$ cat src/rtl/fp16_pkg.sv
// Shared binary16 field layout, operand class encoding and field-slice helpers
// used by the fp16 datapath blocks.
package fp16_pkg;

    localparam int EXP_W    = 5;
    localparam int MANT_W   = 10;
    localparam int EXP_BIAS = 15;
    localparam int WORD_W   = 1 + EXP_W + MANT_W;

    localparam logic [EXP_W-1:0] EXP_MAX = '1;

    typedef enum logic [2:0] {
        FP_ZERO = 3'd0,
        FP_SUB  = 3'd1,
        FP_NORM = 3'd2,
        FP_INF  = 3'd3,
        FP_NAN  = 3'd4
    } fp_class_t;

    function automatic logic fp_sign(input logic [WORD_W-1:0] w);
        return w[WORD_W-1];
    endfunction

    function automatic logic [EXP_W-1:0] fp_exp(input logic [WORD_W-1:0] w);
        return w[MANT_W +: EXP_W];
    endfunction

    function automatic logic [MANT_W-1:0] fp_frac(input logic [WORD_W-1:0] w);
        return w[MANT_W-1:0];
    endfunction

endpackage

$ cat src/rtl/fp16_unpack.sv
// Combinational binary16 decoder: sign, operand class, mantissa with the
// hidden bit restored, and effective exponent (subnormals use 1).
module fp16_unpack
    import fp16_pkg::*;
(
    input  logic [WORD_W-1:0] word,
    output logic              sign,
    output logic [2:0]        cls,
    output logic [MANT_W:0]   mant,
    output logic [EXP_W-1:0]  e_eff
);

    logic [EXP_W-1:0]  exp_f;
    logic [MANT_W-1:0] frac_f;

    always_comb begin
        sign   = fp_sign(word);
        exp_f  = fp_exp(word);
        frac_f = fp_frac(word);
        if (exp_f == '0) begin
            mant  = {1'b0, frac_f};
            e_eff = 5'd1;
            cls   = (frac_f == '0) ? FP_ZERO : FP_SUB;
        end else begin
            mant  = {1'b1, frac_f};
            e_eff = exp_f;
            if (exp_f == EXP_MAX) begin
                cls = (frac_f == '0) ? FP_INF : FP_NAN;
            end else begin
                cls = FP_NORM;
            end
        end
    end

endmodule

$ cat src/rtl/fp16_to_fixed.sv
// Two-stage streaming binary16 to signed Q-format converter with
// round-to-nearest-even, saturation and exception flags.
module fp16_to_fixed
    import fp16_pkg::*;
#(
    parameter int OUT_W = 16,
    parameter int FRAC  = 8
) (
    input  logic              clk,
    input  logic              rst,
    input  logic              in_valid,
    output logic              in_ready,
    input  logic [WORD_W-1:0] in_data,
    output logic              out_valid,
    input  logic              out_ready,
    output logic [OUT_W-1:0]  out_data,
    output logic              out_ovf,
    output logic              out_inexact,
    output logic              out_invalid
);

    localparam int SH_W     = 8;
    localparam int RS_MAX   = EXP_BIAS + MANT_W - 1;
    localparam int RS_EXT_W = MANT_W + 1 + RS_MAX;
    // Wide enough for an 11-bit mantissa shifted left by up to 5+31.
    localparam int MAG_W    = 48;

    localparam logic signed [SH_W-1:0] SH_OFS  = 8'(EXP_BIAS + MANT_W - FRAC);
    localparam logic [MAG_W-1:0]       NEG_LIM = 48'd1 << (OUT_W - 1);
    localparam logic [MAG_W-1:0]       POS_LIM = NEG_LIM - 48'd1;

    // Handshake
    logic s1_valid_reg;
    logic out_valid_reg;
    logic s2_adv;
    logic s1_adv;
    logic accept;

    assign s2_adv   = ~out_valid_reg | out_ready;
    assign s1_adv   = s1_valid_reg & s2_adv;
    assign in_ready = ~s1_valid_reg | s1_adv;
    assign accept   = in_valid & in_ready;

    // Stage 1: decode
    logic                   u_sign;
    logic [2:0]             u_cls;
    logic [MANT_W:0]        u_mant;
    logic [EXP_W-1:0]       u_e_eff;
    logic signed [SH_W-1:0] sh_next;

    fp16_unpack u_unpack (
        .word  (in_data),
        .sign  (u_sign),
        .cls   (u_cls),
        .mant  (u_mant),
        .e_eff (u_e_eff)
    );

    assign sh_next = {{(SH_W-EXP_W){1'b0}}, u_e_eff} - SH_OFS;

    logic                   s1_sign_reg;
    fp_class_t              s1_cls_reg;
    logic [MANT_W:0]        s1_mant_reg;
    logic signed [SH_W-1:0] s1_sh_reg;

    always_ff @(posedge clk) begin
        if (rst) begin
            s1_valid_reg <= 1'b0;
        end else if (accept) begin
            s1_valid_reg <= 1'b1;
        end else if (s1_adv) begin
            s1_valid_reg <= 1'b0;
        end
    end

    always_ff @(posedge clk) begin
        if (accept) begin
            s1_sign_reg <= u_sign;
            s1_cls_reg  <= fp_class_t'(u_cls);
            s1_mant_reg <= u_mant;
            s1_sh_reg   <= sh_next;
        end
    end

    // Stage 2: shift, round, saturate
    logic                 sh_neg;
    logic [4:0]           rs_amt;
    logic [MAG_W-1:0]     mag_shl;
    logic [RS_EXT_W-1:0]  rs_ext;
    logic                 guard;
    logic                 sticky;
    logic                 round_up;
    logic [MANT_W+1:0]    rnd_mag;
    logic [MAG_W-1:0]     mag;
    logic [MAG_W-1:0]     lim;
    logic                 over;
    logic [OUT_W-1:0]     mag_sat;
    logic [OUT_W-1:0]     lim_out;
    logic [OUT_W-1:0]     data_next;
    logic                 ovf_next;
    logic                 inexact_next;
    logic                 invalid_next;

    always_comb begin
        sh_neg   = s1_sh_reg[SH_W-1];
        rs_amt   = 5'(-s1_sh_reg);
        mag_shl  = {{(MAG_W-MANT_W-1){1'b0}}, s1_mant_reg} << s1_sh_reg[SH_W-2:0];
        // Mantissa sits above RS_MAX zero bits so the dropped bits land below it.
        rs_ext   = {s1_mant_reg, {RS_MAX{1'b0}}} >> rs_amt;
        guard    = sh_neg & rs_ext[RS_MAX-1];
        sticky   = sh_neg & (|rs_ext[RS_MAX-2:0]);
        round_up = guard & (sticky | rs_ext[RS_MAX]);
        rnd_mag  = {1'b0, rs_ext[RS_EXT_W-1:RS_MAX]} + {{(MANT_W+1){1'b0}}, round_up};
        mag      = sh_neg ? {{(MAG_W-MANT_W-2){1'b0}}, rnd_mag} : mag_shl;

        lim      = s1_sign_reg ? NEG_LIM : POS_LIM;
        over     = mag > lim;
        mag_sat  = over ? lim[OUT_W-1:0] : mag[OUT_W-1:0];
        lim_out  = s1_sign_reg ? -lim[OUT_W-1:0] : lim[OUT_W-1:0];

        data_next    = s1_sign_reg ? -mag_sat : mag_sat;
        ovf_next     = over;
        inexact_next = over | guard | sticky;
        invalid_next = 1'b0;

        case (s1_cls_reg)
            FP_NAN: begin
                data_next    = '0;
                ovf_next     = 1'b0;
                inexact_next = 1'b0;
                invalid_next = 1'b1;
            end
            FP_INF: begin
                data_next    = lim_out;
                ovf_next     = 1'b1;
                inexact_next = 1'b0;
            end
            default: ;
        endcase
    end

    logic [OUT_W-1:0] data_reg;
    logic             ovf_reg;
    logic             inexact_reg;
    logic             invalid_reg;

    always_ff @(posedge clk) begin
        if (rst) begin
            out_valid_reg <= 1'b0;
            data_reg      <= '0;
            ovf_reg       <= 1'b0;
            inexact_reg   <= 1'b0;
            invalid_reg   <= 1'b0;
        end else if (s2_adv) begin
            out_valid_reg <= s1_valid_reg;
            if (s1_valid_reg) begin
                data_reg    <= data_next;
                ovf_reg     <= ovf_next;
                inexact_reg <= inexact_next;
                invalid_reg <= invalid_next;
            end
        end
    end

    assign out_valid   = out_valid_reg;
    assign out_data    = data_reg;
    assign out_ovf     = ovf_reg;
    assign out_inexact = inexact_reg;
    assign out_invalid = invalid_reg;

endmodule
$ cat config.mk
export PLATFORM = ihp-sg13g2
export DESIGN_NAME = fp16_to_fixed
export DESIGN_NICKNAME = d
export VERILOG_FILES = /design/src/rtl/fp16_pkg.sv /design/src/rtl/fp16_unpack.sv /design/src/rtl/fp16_to_fixed.sv
export SDC_FILE = /design/constraint.sdc
export NUM_CORES = 1
export LEC_CHECK = 0
export BUFFER_PORTS_ARGS = -buffer_cell sg13g2_buf_2
export CORE_MARGIN = 20
export CORE_UTILIZATION = 35
export DETAILED_ROUTE_END_ITERATION = 10
export HOLD_SLACK_MARGIN = 0.06
export PLACE_DENSITY_LB_ADDON = 0.08
export SLEW_MARGIN = 20
export SYNTH_ARGS = -nofsm -noshare
export SYNTH_HDL_FRONTEND = slang
export SYNTH_SLANG_ARGS = --single-unit
export TNS_END_PERCENT = 50
$ cat constraint.sdc
create_clock -name clk -period 3.3 [get_ports clk]
set_clock_uncertainty 0.05 [all_clocks]
set_input_delay 0.99 -clock clk [delete_from_list [all_inputs] [get_ports clk]]
set_output_delay 0.99 -clock clk [all_outputs]
set_load 0.02 [all_outputs]
==> metrics, run 1 <==
Cell Count, Final, Fillers Out 718; Avg Cell Area, Syn 13.37 sq um; VDD IR-drop max 3.005 mV; CP Launch Type flip-flop; Vias/cell 6.607; CORE AREA 22570 sq um; total CTS buffers 9; vias in the first global route 4782; largest net degree at the start of global routing 9; setup TNS 0 ns; CP Class flip-flop to flip-flop; die area 37460 sq um; reg2reg end out_data[13]$_SDFFE_PP0P_; die width 193.5 um; FF-to-FF path depth 16; initial antenna violation count 0; Max clock buf depth 2; first-pass GRT wire length 31.37 mm; vias post-DR 4744; Reg power frac 0.417; DR pass1 iterations 4; Metal4 GRT Util 0.0003598; #FFs+latches synth 41; Synth Instances 617; GPL Wtd Cong 0.5350; Cell Count Post-Placement 700; hold path cells 2; Hold WC Path Type flip-flop to flip-flop; Clock Power Share 0.193; Chip Height 193.5 um; Crit. End Element flip-flop; CP most frequent cell a221oi_1; main flop type after synthesis dfrbpq_1; Initial Utilization 0.3656; GR Layer Usage Metal3 0.1198; share of cells above drive strength 1 0.08496; reg-to-reg startpoint s1_sh_reg[1]$_DFFE_PP_; post-DP HPWL 16.38 mm; Iter 0 DRT Violations 263; max-fanout violation count 0; DRC errors left 0; status finished, final reports clean; DRT Wirelength 19.80 mm; min Tclk post-route 2.980 ns; Comb power frac 0.390; CTS root buf buf_8; GR Layer Usage Metal2 0.1772; sequential element share of the synthesized area 0.2434; area share of the leading cell type in the synthesized netlist 0.2434; RSZ-0062 raised after global routing no; worst-margin pin slew 0.4053 ns; Sw Ratio 0.3240; final hold vios 0; Hold-fix buffers, CTS 0; Clock Latency Late Sink 0.18 ns; PostCTS Resize Cnt 0; final antenna-violating net count 0; Max-Cap Viols 0; Sequential Area 2009 sq um; area of the multi-input gates 5423 sq um; fillcell total 1515; GRT Total Usage 0.07285; top-count cell post-synth a21oi_1; Worst Hold End out_inexact$_SDFFE_PP0P_; Final Cycle Share 0.9030; top post-synthesis cells by count a21oi_1, o21ai_1, nor2_1; htree depth 3; P&R area growth vs syn 8.267%; crit-path cells buf_1 -> buf_1 -> mux2_1 -> mux2_1 -> o21ai_1 -> a221oi_1 -> buf_2 -> and2_1 -> and2_1 -> a221oi_1 -> and2_1 -> nand4_1 -> buf_4 -> a21oi_2 -> a221oi_1 -> a221oi_1; Max stage delay on crit path 0.25 ns; Wirelength per Cell 27.58 um; GRT busiest layer Metal2; Clock transition at path regs 0.03 ns; fmax 0.3356 GHz; Sw Pwr 583.6 uW; grt ovf 0; max reg flops 16; hold_sp out_inexact$_SDFFE_PP0P_; Req. time, crit path 3.29 ns; crit path max-delay cell type mux2_1; n_diodes 0; Yosys Warn Count 1; io pins 41; Tap Count 0; Post-CTS Setup Inserts 0; row count 39; Synth Cell Area 8252 sq um; Layout Nets 733; Yosys top cell by area dfrbpq_1; Reg2Reg Setup Slack 0.32 ns; relative slew slack 0.8384; Port Buffer Count 40; Int Power 1217 uW; Pwr per Cell Area 201.6 nW/um^2; Distinct cells, synth 37; final setup violating endpoints 0; Leakage 0.8747 uW; pins over their slew limit 0; CTS tree built; clk sink count 41; Worst Path Arrival 2.97 ns; crit-path max FO 8; synth top area cells dfrbpq_1, mux2_1, a21oi_1
layout by cell type (no fill, tap or decap), drive strengths merged:
cell and count:
nand3b 6, and4 6, or3 5, or2 14, and2 29, nor4 11, a21oi 66, nand2b 14
nand3 19, buf 115, a21o 13, xnor2 9, mux2 49, mux4 8, inv 25, and3 7
o21ai 55, nand4 9, nor3 19, xor2 1, or4 3, dfrbpq 41, nor2b 18, a221oi 20
nand2 48, nor2 52, a22oi 15, tiehi 41
cell families (layout without fill, tap and decap cells):
| group | Yosys count | in the layout | synth area share |
|---|---|---|---|
| DFF | 41 | 41 | 0.2434 |
| other | 1 | 41 | 0.0008796 |
| AOI/OAI and AO/OA | 169 | 169 | 0.2099 |
| buffers and inverters | 79 | 140 | 0.09851 |
| and+or+nand+nor | 260 | 260 | 0.2850 |
| muxes | 57 | 57 | 0.1447 |
| xor gates and xnor gates | 10 | 10 | 0.01759 |
power by group through the flow:
stage | logic, uW | clock network (uW) | registers, uW
3_5_place_dp | 694 | 0 | 758
3_3_place_gp | 693 | 0 | 757
5_1_grt | 776 | 383 | 757
6_report | 702 | 348 | 751
4_1_cts | 696 | 363 | 752
2_1_floorplan | 560 | 0 | 751
through the flow:
step	utilization	hold WS (ns)	setup WS (ns)	total power [uW]	cell area, sq um
after floorplan	-	0.2407	0.9136	1311	8542
after global placement	0.3837	0.2371	0.3762	1450	8660
after detailed placement	0.3837	0.2431	0.2616	1451	8660
after CTS	0.3947	0.2514	0.2561	1811	8911
after global routing	0.3958	0.2644	0.04579	1915	8934
final	0.3958	0.2452	0.3202	1801	8934
critical path, delay by kind of cell, from the launching register on:
kind                   cells  cell delay [ns]
AOI/OAI and AO/OA          6             0.90
buffers and inverters      4             0.65
DFF                        1             0.20
muxes                      2             0.44
and+or+nand+nor            4             0.58
metal layers:
metal | routed length [um] | vias to the layer above
Metal5 | 3 | -
Metal1 | - | 2399
Metal3 | 9092 | 121
Metal4 | 815 | 2
Metal2 | 9887 | 2222
cell type report:
class / count / share of cell area
Multi-Input combinational cell: 496 / 0.6070
Sequential cell: 41 / 0.2248
Clock buffer: 9 / 0.02376
Timing Repair Buffer: 106 / 0.09586
Inverter: 18 / 0.01097
Tie cell: 41 / 0.03331
Clock inverter: 7 / 0.004265
worst max path at each step:
stage	from	endpoint	slack [ns]	depth (start not counted)
5_1_grt	s1_sh_reg[0]$_DFFE_PP_	out_data[6]$_SDFFE_PP0P_	0.05	15
4_1_cts	s1_sh_reg[1]$_DFFE_PP_	out_data[13]$_SDFFE_PP0P_	0.26	14
6_report	s1_sh_reg[1]$_DFFE_PP_	out_data[13]$_SDFFE_PP0P_	0.32	16
2_1_floorplan	s1_sh_reg[1]$_DFFE_PP_	out_data[13]$_SDFFE_PP0P_	0.91	16
3_5_place_dp	s1_sh_reg[1]$_DFFE_PP_	out_data[13]$_SDFFE_PP0P_	0.26	14
3_3_place_gp	s1_sh_reg[0]$_DFFE_PP_	out_data[6]$_SDFFE_PP0P_	0.38	15
Note: power is estimated with default switching activity, not from simulation.
==> run 2, diff against run 1 <==
--- a/config.mk
+++ b/config.mk
@@ -14,5 +14,6 @@
 export SLEW_MARGIN = 20
 export SYNTH_ARGS = -nofsm -noshare
 export SYNTH_HDL_FRONTEND = slang
+export SYNTH_HIERARCHICAL = 1
 export SYNTH_SLANG_ARGS = --single-unit
 export TNS_END_PERCENT = 50
==> constraint.sdc (replaced) <==
create_clock -name clk -period 3.2 [get_ports clk]
set_clock_uncertainty 0.05 [all_clocks]
set_input_delay 0.96 -clock clk [delete_from_list [all_inputs] [get_ports clk]]
set_output_delay 0.96 -clock clk [all_outputs]
set_load 0.02 [all_outputs]
==> metrics, run 2 <==
status finished, final reports clean; initial antenna violation count 0 (unchanged); grt ovf 0 (unchanged); Metal3 WL 11.86 mm (+30%); CORE AREA 25910 sq um (+15%); die area 41430 sq um (+11%); VDD IR-drop max 3.098 mV (+3.1%); Reg2Reg Setup Slack 0.27 ns (-0.05 ns); final setup violating endpoints 0 (unchanged); Tap Count 0 (unchanged); synth top area cells dfrbpq_1, mux2_1, o21ai_1; Initial Utilization 0.3613 (-0.004291); Wirelength per Cell 29.72 um (+7.8%); Yosys top cell by area dfrbpq_1; DRC errors left 0 (unchanged); Max clock buf depth 2 (unchanged); Synth Cell Area 9360 sq um (+13%); relative slew slack 0.8224 (-0.01596); top post-synthesis cells by count o21ai_1, a21oi_1, nor2_1; Synth Instances 707 (+15%); max-fanout violation count 0 (unchanged); CTS root buf buf_8; Vias/cell 6.674 (+1.0%); Metal2 WL 11.09 mm (+12%); fmax 0.3417 GHz (+1.8%); Worst Path Buf+Inv 5 (+1); Sequential Area 2058 sq um (+2.4%); CP Launch Type flip-flop; CTS tree built; CP delay by family, top simple AND/OR/NAND/NOR gates; most frequent cells in the layout buf_1, o21ai_1, nor2_1, a21oi_1, nand2_1; CP Class flip-flop to flip-flop; worst-margin pin slew 0.4453 ns (+0.04001 ns); Distinct cells, synth 41 (+11%); post-DP HPWL 19.87 mm (+21%); Hold WC Path Type flip-flop to flip-flop; n_diodes 0 (unchanged); Detail Route Metal4 WL 1.010 mm (+24%); Hold-fix buffers, CTS 0 (unchanged); Layout Nets 823 (+12%); Pwr per Cell Area 207.4 nW/um^2 (+2.9%); DRT Wirelength 23.98 mm (+21%); Worst Path Arrival 2.92 ns (-0.05 ns); first-pass GRT wire length 36.58 mm (+17%); DR pass1 iterations 4 (unchanged); total CTS buffers 9 (unchanged); Clock transition at path regs 0.03 ns (about the same); main flop type after synthesis dfrbpq_1; Post-CTS Setup Inserts 0 (unchanged); vias post-DR 5386 (+14%); Port Buffer Count 40 (unchanged); pre-CTS setup slack 0.3023 ns (+0.04067 ns); Hold WS 0.2543 ns (+0.009108 ns); vias in the first global route 5438 (+14%); setup TNS 0 ns (unchanged); CP most frequent cell buf_1; #FFs+latches synth 42 (+2.4%); commonest non-fill, non-tap cell in the layout buf_1; htree depth 3 (unchanged); Req. time, crit path 3.19 ns (-0.10 ns); min Tclk post-route 2.926 ns (-0.05367 ns); crit-path cells buf_1 -> buf_1 -> mux4_1 -> inv_1 -> a221oi_1 -> o21ai_1 -> buf_1 -> or4_1 -> a221oi_1 -> nor4_2 -> nand3_1 -> a21o_2 -> and2_1 -> buf_1 -> nor3_1 -> nor4_1; Leakage 1.024 uW (+17%); PostCTS Resize Cnt 0 (unchanged); Chip Height 203.5 um (+5.2%); total chip power 2063 uW (+15%); final antenna-violating net count 0 (unchanged); area share of the leading cell type in the synthesized netlist 0.2198 (-0.02359); Max stage delay on crit path 0.27 ns (+0.02 ns); top-count cell post-synth o21ai_1; Setup WS post-layout 0.2739 ns (-0.04633 ns); share of cells above drive strength 1 0.09789 (+0.01294); GRT Total Usage 0.07619 (+0.003341); Avg Cell Area, Syn 13.24 sq um (-1.0%); Max-Cap Viols 0 (unchanged); GPL Wtd Cong 0.5156 (-3.6%); RSZ-0062 raised after global routing no; io pins 41 (unchanged); pins over their slew limit 0 (unchanged); Iter 0 DRT Violations 296 (+13%); Crit. End Element flip-flop; Yosys Warn Count 4 (+3); crit-path max FO 8 (unchanged); sequential element share of the synthesized area 0.2198 (-0.02359); Final Cycle Share 0.9144 (+0.01145); P&R area growth vs syn 6.261%; clk sink count 42 (+2.4%); Clock Latency Late Sink 0.18 ns (about the same); area of the multi-input gates 6205 sq um (+14%); die width 203.5 um (+5.2%); max reg flops 16 (unchanged); crit path max-delay cell type a221oi_1; row count 42 (+7.7%); largest net degree at the start of global routing 9 (unchanged); final hold vios 0 (unchanged); fillcell total 1746 (+15%)
run 2: tightest hold or removal path: stages (launching register included):
cell and delay, ns:
dfrbpq_1 0.18, nand2_1 0.03, a21oi_1 0.06
run 2: stage by stage:
step | instances | util | instance area, sq um
after global routing | 807 | 0.3839 | 9947
after floorplan | 748 | - | 9658
after detailed placement | 790 | 0.3739 | 9687
after CTS | 805 | 0.3833 | 9932
final | 807 | 0.3839 | 9947
after global placement | 790 | 0.3739 | 9687
run 2: final cells by class:
class	count	area share
Inverter	28	0.01569
Tie cell	42	0.03065
Multi-Input combinational cell	559	0.6239
Clock inverter	6	0.003283
Clock buffer	9	0.02134
Sequential cell	42	0.2069
Timing Repair Buffer	121	0.09832
run 2: report_power, final:
part	internal (uW)	switching, uW
registers	768	37.1
clock network	212	157
logic	360	527
total	1340	721
run 2: path summary, 6_finish.rpt:
kind	start	depth (start not counted)	endpoint
worst max-delay path	s1_sh_reg[0]$_DFFE_PP_	16	out_data[14]$_SDFFE_PP0P_
worst min register to register	out_invalid$_SDFFE_PP0P_	2	out_invalid$_SDFFE_PP0P_
worst max register to register	s1_sh_reg[0]$_DFFE_PP_	16	out_data[14]$_SDFFE_PP0P_
worst min-delay path	out_invalid$_SDFFE_PP0P_	2	out_invalid$_SDFFE_PP0P_
run 2: metal layers:
metal,vias up,part of all wire,GRT usage
Metal2,2506,0.46,0.1709
Metal1,2718,-,-
Metal4,2,0.042,0.0007433
Metal3,160,0.49,0.1364
Metal5,-,0.0010,0
run 2: logic make-up after synthesis:
kind of cell,count (synthesis),share of synthesized area
and+or+nand+nor,309,0.3113
xor gates and xnor gates,11,0.01706
other,1,0.0007754
AOI/OAI and AO/OA,178,0.1949
DFF,42,0.2198
buffers and inverters,105,0.1165
muxes,61,0.1396
==> run 3, diff against run 2 <==
--- a/config.mk
+++ b/config.mk
@@ -6,6 +6,8 @@
 export NUM_CORES = 1
 export LEC_CHECK = 0
 export BUFFER_PORTS_ARGS = -buffer_cell sg13g2_buf_2
+export CELL_PAD_IN_SITES_DETAIL_PLACEMENT = 1
+export CELL_PAD_IN_SITES_GLOBAL_PLACEMENT = 2
 export CORE_MARGIN = 20
 export CORE_UTILIZATION = 35
 export DETAILED_ROUTE_END_ITERATION = 10
==> metrics, run 3 (same netlist as run 2, synthesis figures left out) <==
Max-Cap Viols 0 (unchanged); Cell Count Post-Placement 792 (+0.25%); reg-to-reg startpoint s1_sh_reg[2]$_DFFE_PP_; DRT Wirelength 25.98 mm (+8.3%); Wirelength per Cell 31.80 um (+7.0%); first-pass GRT wire length 40.18 mm (+9.8%); reg2reg end out_data[9]$_SDFFE_PP0P_; commonest non-fill, non-tap cell in the layout buf_1; Cell Count, Final, Fillers Out 817 (+1.2%); fmax 0.3326 GHz (-2.7%); Clock transition at path regs 0.03 ns (about the same); Clock Latency Late Sink 0.18 ns (about the same); post-DP HPWL 21.68 mm (+9.1%); Port Buffer Count 40 (unchanged); worst-margin pin slew 0.4310 ns (-0.01434 ns); clk sink count 42 (unchanged); Tap Count 0 (unchanged); CP startpoint s1_sh_reg[2]$_DFFE_PP_; total CTS buffers 9 (unchanged); Chip Height 203.5 um (unchanged); Max clock buf depth 2 (unchanged); io pins 41 (unchanged); VDD IR-drop max 4.178 mV (+35%); P&R area growth vs syn 7.385%; Metal3 WL 13.08 mm (+10%); DR pass1 iterations 4 (unchanged); Leakage 0.9515 uW (-7.1%); crit-path max FO 8 (unchanged); htree depth 3 (unchanged); row count 42 (unchanged); final setup violating endpoints 0 (unchanged); n_diodes 0 (unchanged); Hold-fix buffers, CTS 0 (unchanged); status finished, final reports clean; GR Layer Usage Metal3 0.1527 (+0.01624); Layout Nets 833 (+1.2%); pins over their slew limit 0 (unchanged); CP Launch Type flip-flop; Worst Path Arrival 2.99 ns (+0.07 ns); CP most frequent cell buf_1; Critical Path End out_data[9]$_SDFFE_PP0P_; pre-CTS setup slack 0.1394 ns (-0.1629 ns); total chip power 2103 uW (+1.9%); die width 203.5 um (unchanged); die area 41430 sq um (unchanged); DRC errors left 0 (unchanged); share of cells above drive strength 1 0.1004 (+0.002474); Hold WS 0.2443 ns (-0.01008 ns); final hold vios 0 (unchanged); hold path cells 2 (unchanged); max reg flops 16 (unchanged); grt ovf 0 (unchanged); RSZ-0062 raised after global routing yes; crit path max-delay cell type dfrbpq_1; Pwr per Cell Area 209.2 nW/um^2 (+0.86%); GRT Total Usage 0.08345 (+0.007265); Vias/cell 6.682 (+0.11%); Iter 0 DRT Violations 280 (-5.4%); Reg2Reg Setup Slack 0.19 ns (-0.08 ns); largest net degree at the start of global routing 9 (unchanged); Req. time, crit path 3.18 ns (about the same); vias post-DR 5459 (+1.4%); min Tclk post-route 3.006 ns (+0.08031 ns); GR Layer Usage Metal2 0.1839 (+0.01295); Detail Route Metal4 WL 310 um (-69%); CORE AREA 25910 sq um (unchanged); Crit. End Element flip-flop; Hold WC Path Type flip-flop to flip-flop; max-fanout violation count 0 (unchanged); GPL Wtd Cong 0.5315 (+3.1%); relative slew slack 0.8281 (+0.005719); setup TNS 0 ns (unchanged); Setup WS post-layout 0.1936 ns (-0.08031 ns); final antenna-violating net count 0 (unchanged); Max stage delay on crit path 0.28 ns (about the same); FF-to-FF path depth 15 (-1); GRT busiest layer Metal2; vias in the first global route 5875 (+8.0%); initial antenna violation count 0 (unchanged); Metal4 GRT Util 0 (-0.0007433); CTS tree built; Metal2 WL 12.60 mm (+14%); Initial Utilization 0.3613 (unchanged); Final Cycle Share 0.9395 (+0.02510); most frequent cells in the layout buf_1, o21ai_1, nor2_1, a21oi_1, nand2_1; CTS root buf buf_8; crit-path cells buf_1 -> buf_2 -> buf_1 -> buf_1 -> nor2_1 -> a22oi_1 -> nand3_1 -> nor3_1 -> a21oi_1 -> nor3_2 -> buf_1 -> nand2b_1 -> nand2_1 -> nand4_1 -> a221oi_1; CP Class flip-flop to flip-flop
[run 3: changes by cell type in the layout (fill, tap and decap cells not counted)]
cell	before	now
buf_4	2	0
buf_2	47	49
nor4_1	15	14
buf_8	9	11
buf_1	72	80
nor4_2	7	8
[run 3: through the flow]
stage                     utilization  cell area, sq um
after floorplan                     -              9658
after global routing           0.3880             10050
after CTS                      0.3847              9967
after detailed placement       0.3752              9722
final                          0.3880             10050
after global placement         0.3752              9722
[run 3: final cells by class]
cell class,count,area (sq um)
timing repair buffer,131,1072
inverter,28,156.0
tie,42,304.8
clock inverter,6,32.66
fill,1976,15860
sequential,42,2058
multi-input combinational,559,6216
clock buffer,9,212.3
[run 3: worst max-delay path, delay by kind of cell, from the launching register on]
| family | cells | cell delay [ns] |
|---|---|---|
| buffers and inverters | 5 | 1.01 |
| and+or+nand+nor | 7 | 0.99 |
| AOI/OAI and AO/OA | 3 | 0.53 |
| DFF | 1 | 0.28 |
[run 3: power breakdown]
part,internal [uW],switching [uW]
clock,212,153
sequential,768,40.4
combinational,371,557
[run 3: worst min path at each step]
| stage | start | end | slack [ns] |
|---|---|---|---|
| finish | out_invalid$_SDFFE_PP0P_ | out_invalid$_SDFFE_PP0P_ | 0.24 |
| CTS | out_invalid$_SDFFE_PP0P_ | out_invalid$_SDFFE_PP0P_ | 0.25 |
| global route | out_invalid$_SDFFE_PP0P_ | out_invalid$_SDFFE_PP0P_ | 0.27 |
| floorplan | s1_valid_reg$_SDFFE_PP0P_ | out_valid$_SDFFE_PP0P_ | 0.24 |
| detailed placement | out_invalid$_SDFFE_PP0P_ | out_invalid$_SDFFE_PP0P_ | 0.24 |
| global placement | out_invalid$_SDFFE_PP0P_ | out_invalid$_SDFFE_PP0P_ | 0.25 |
[run 3: layer usage]
layer | part of all wire | up-vias
Metal1 | - | 2729
Metal2 | 0.48 | 2669
Metal3 | 0.50 | 61
Metal4 | 0.012 | 0
Metal5 | 0 | -
[run 3: timing repair]
item / 4_1_cts / 5_1_grt
resized for setup: 0 / 2
endpoints found under the setup margin: 0 / 9
setup buffers: 0 / 10
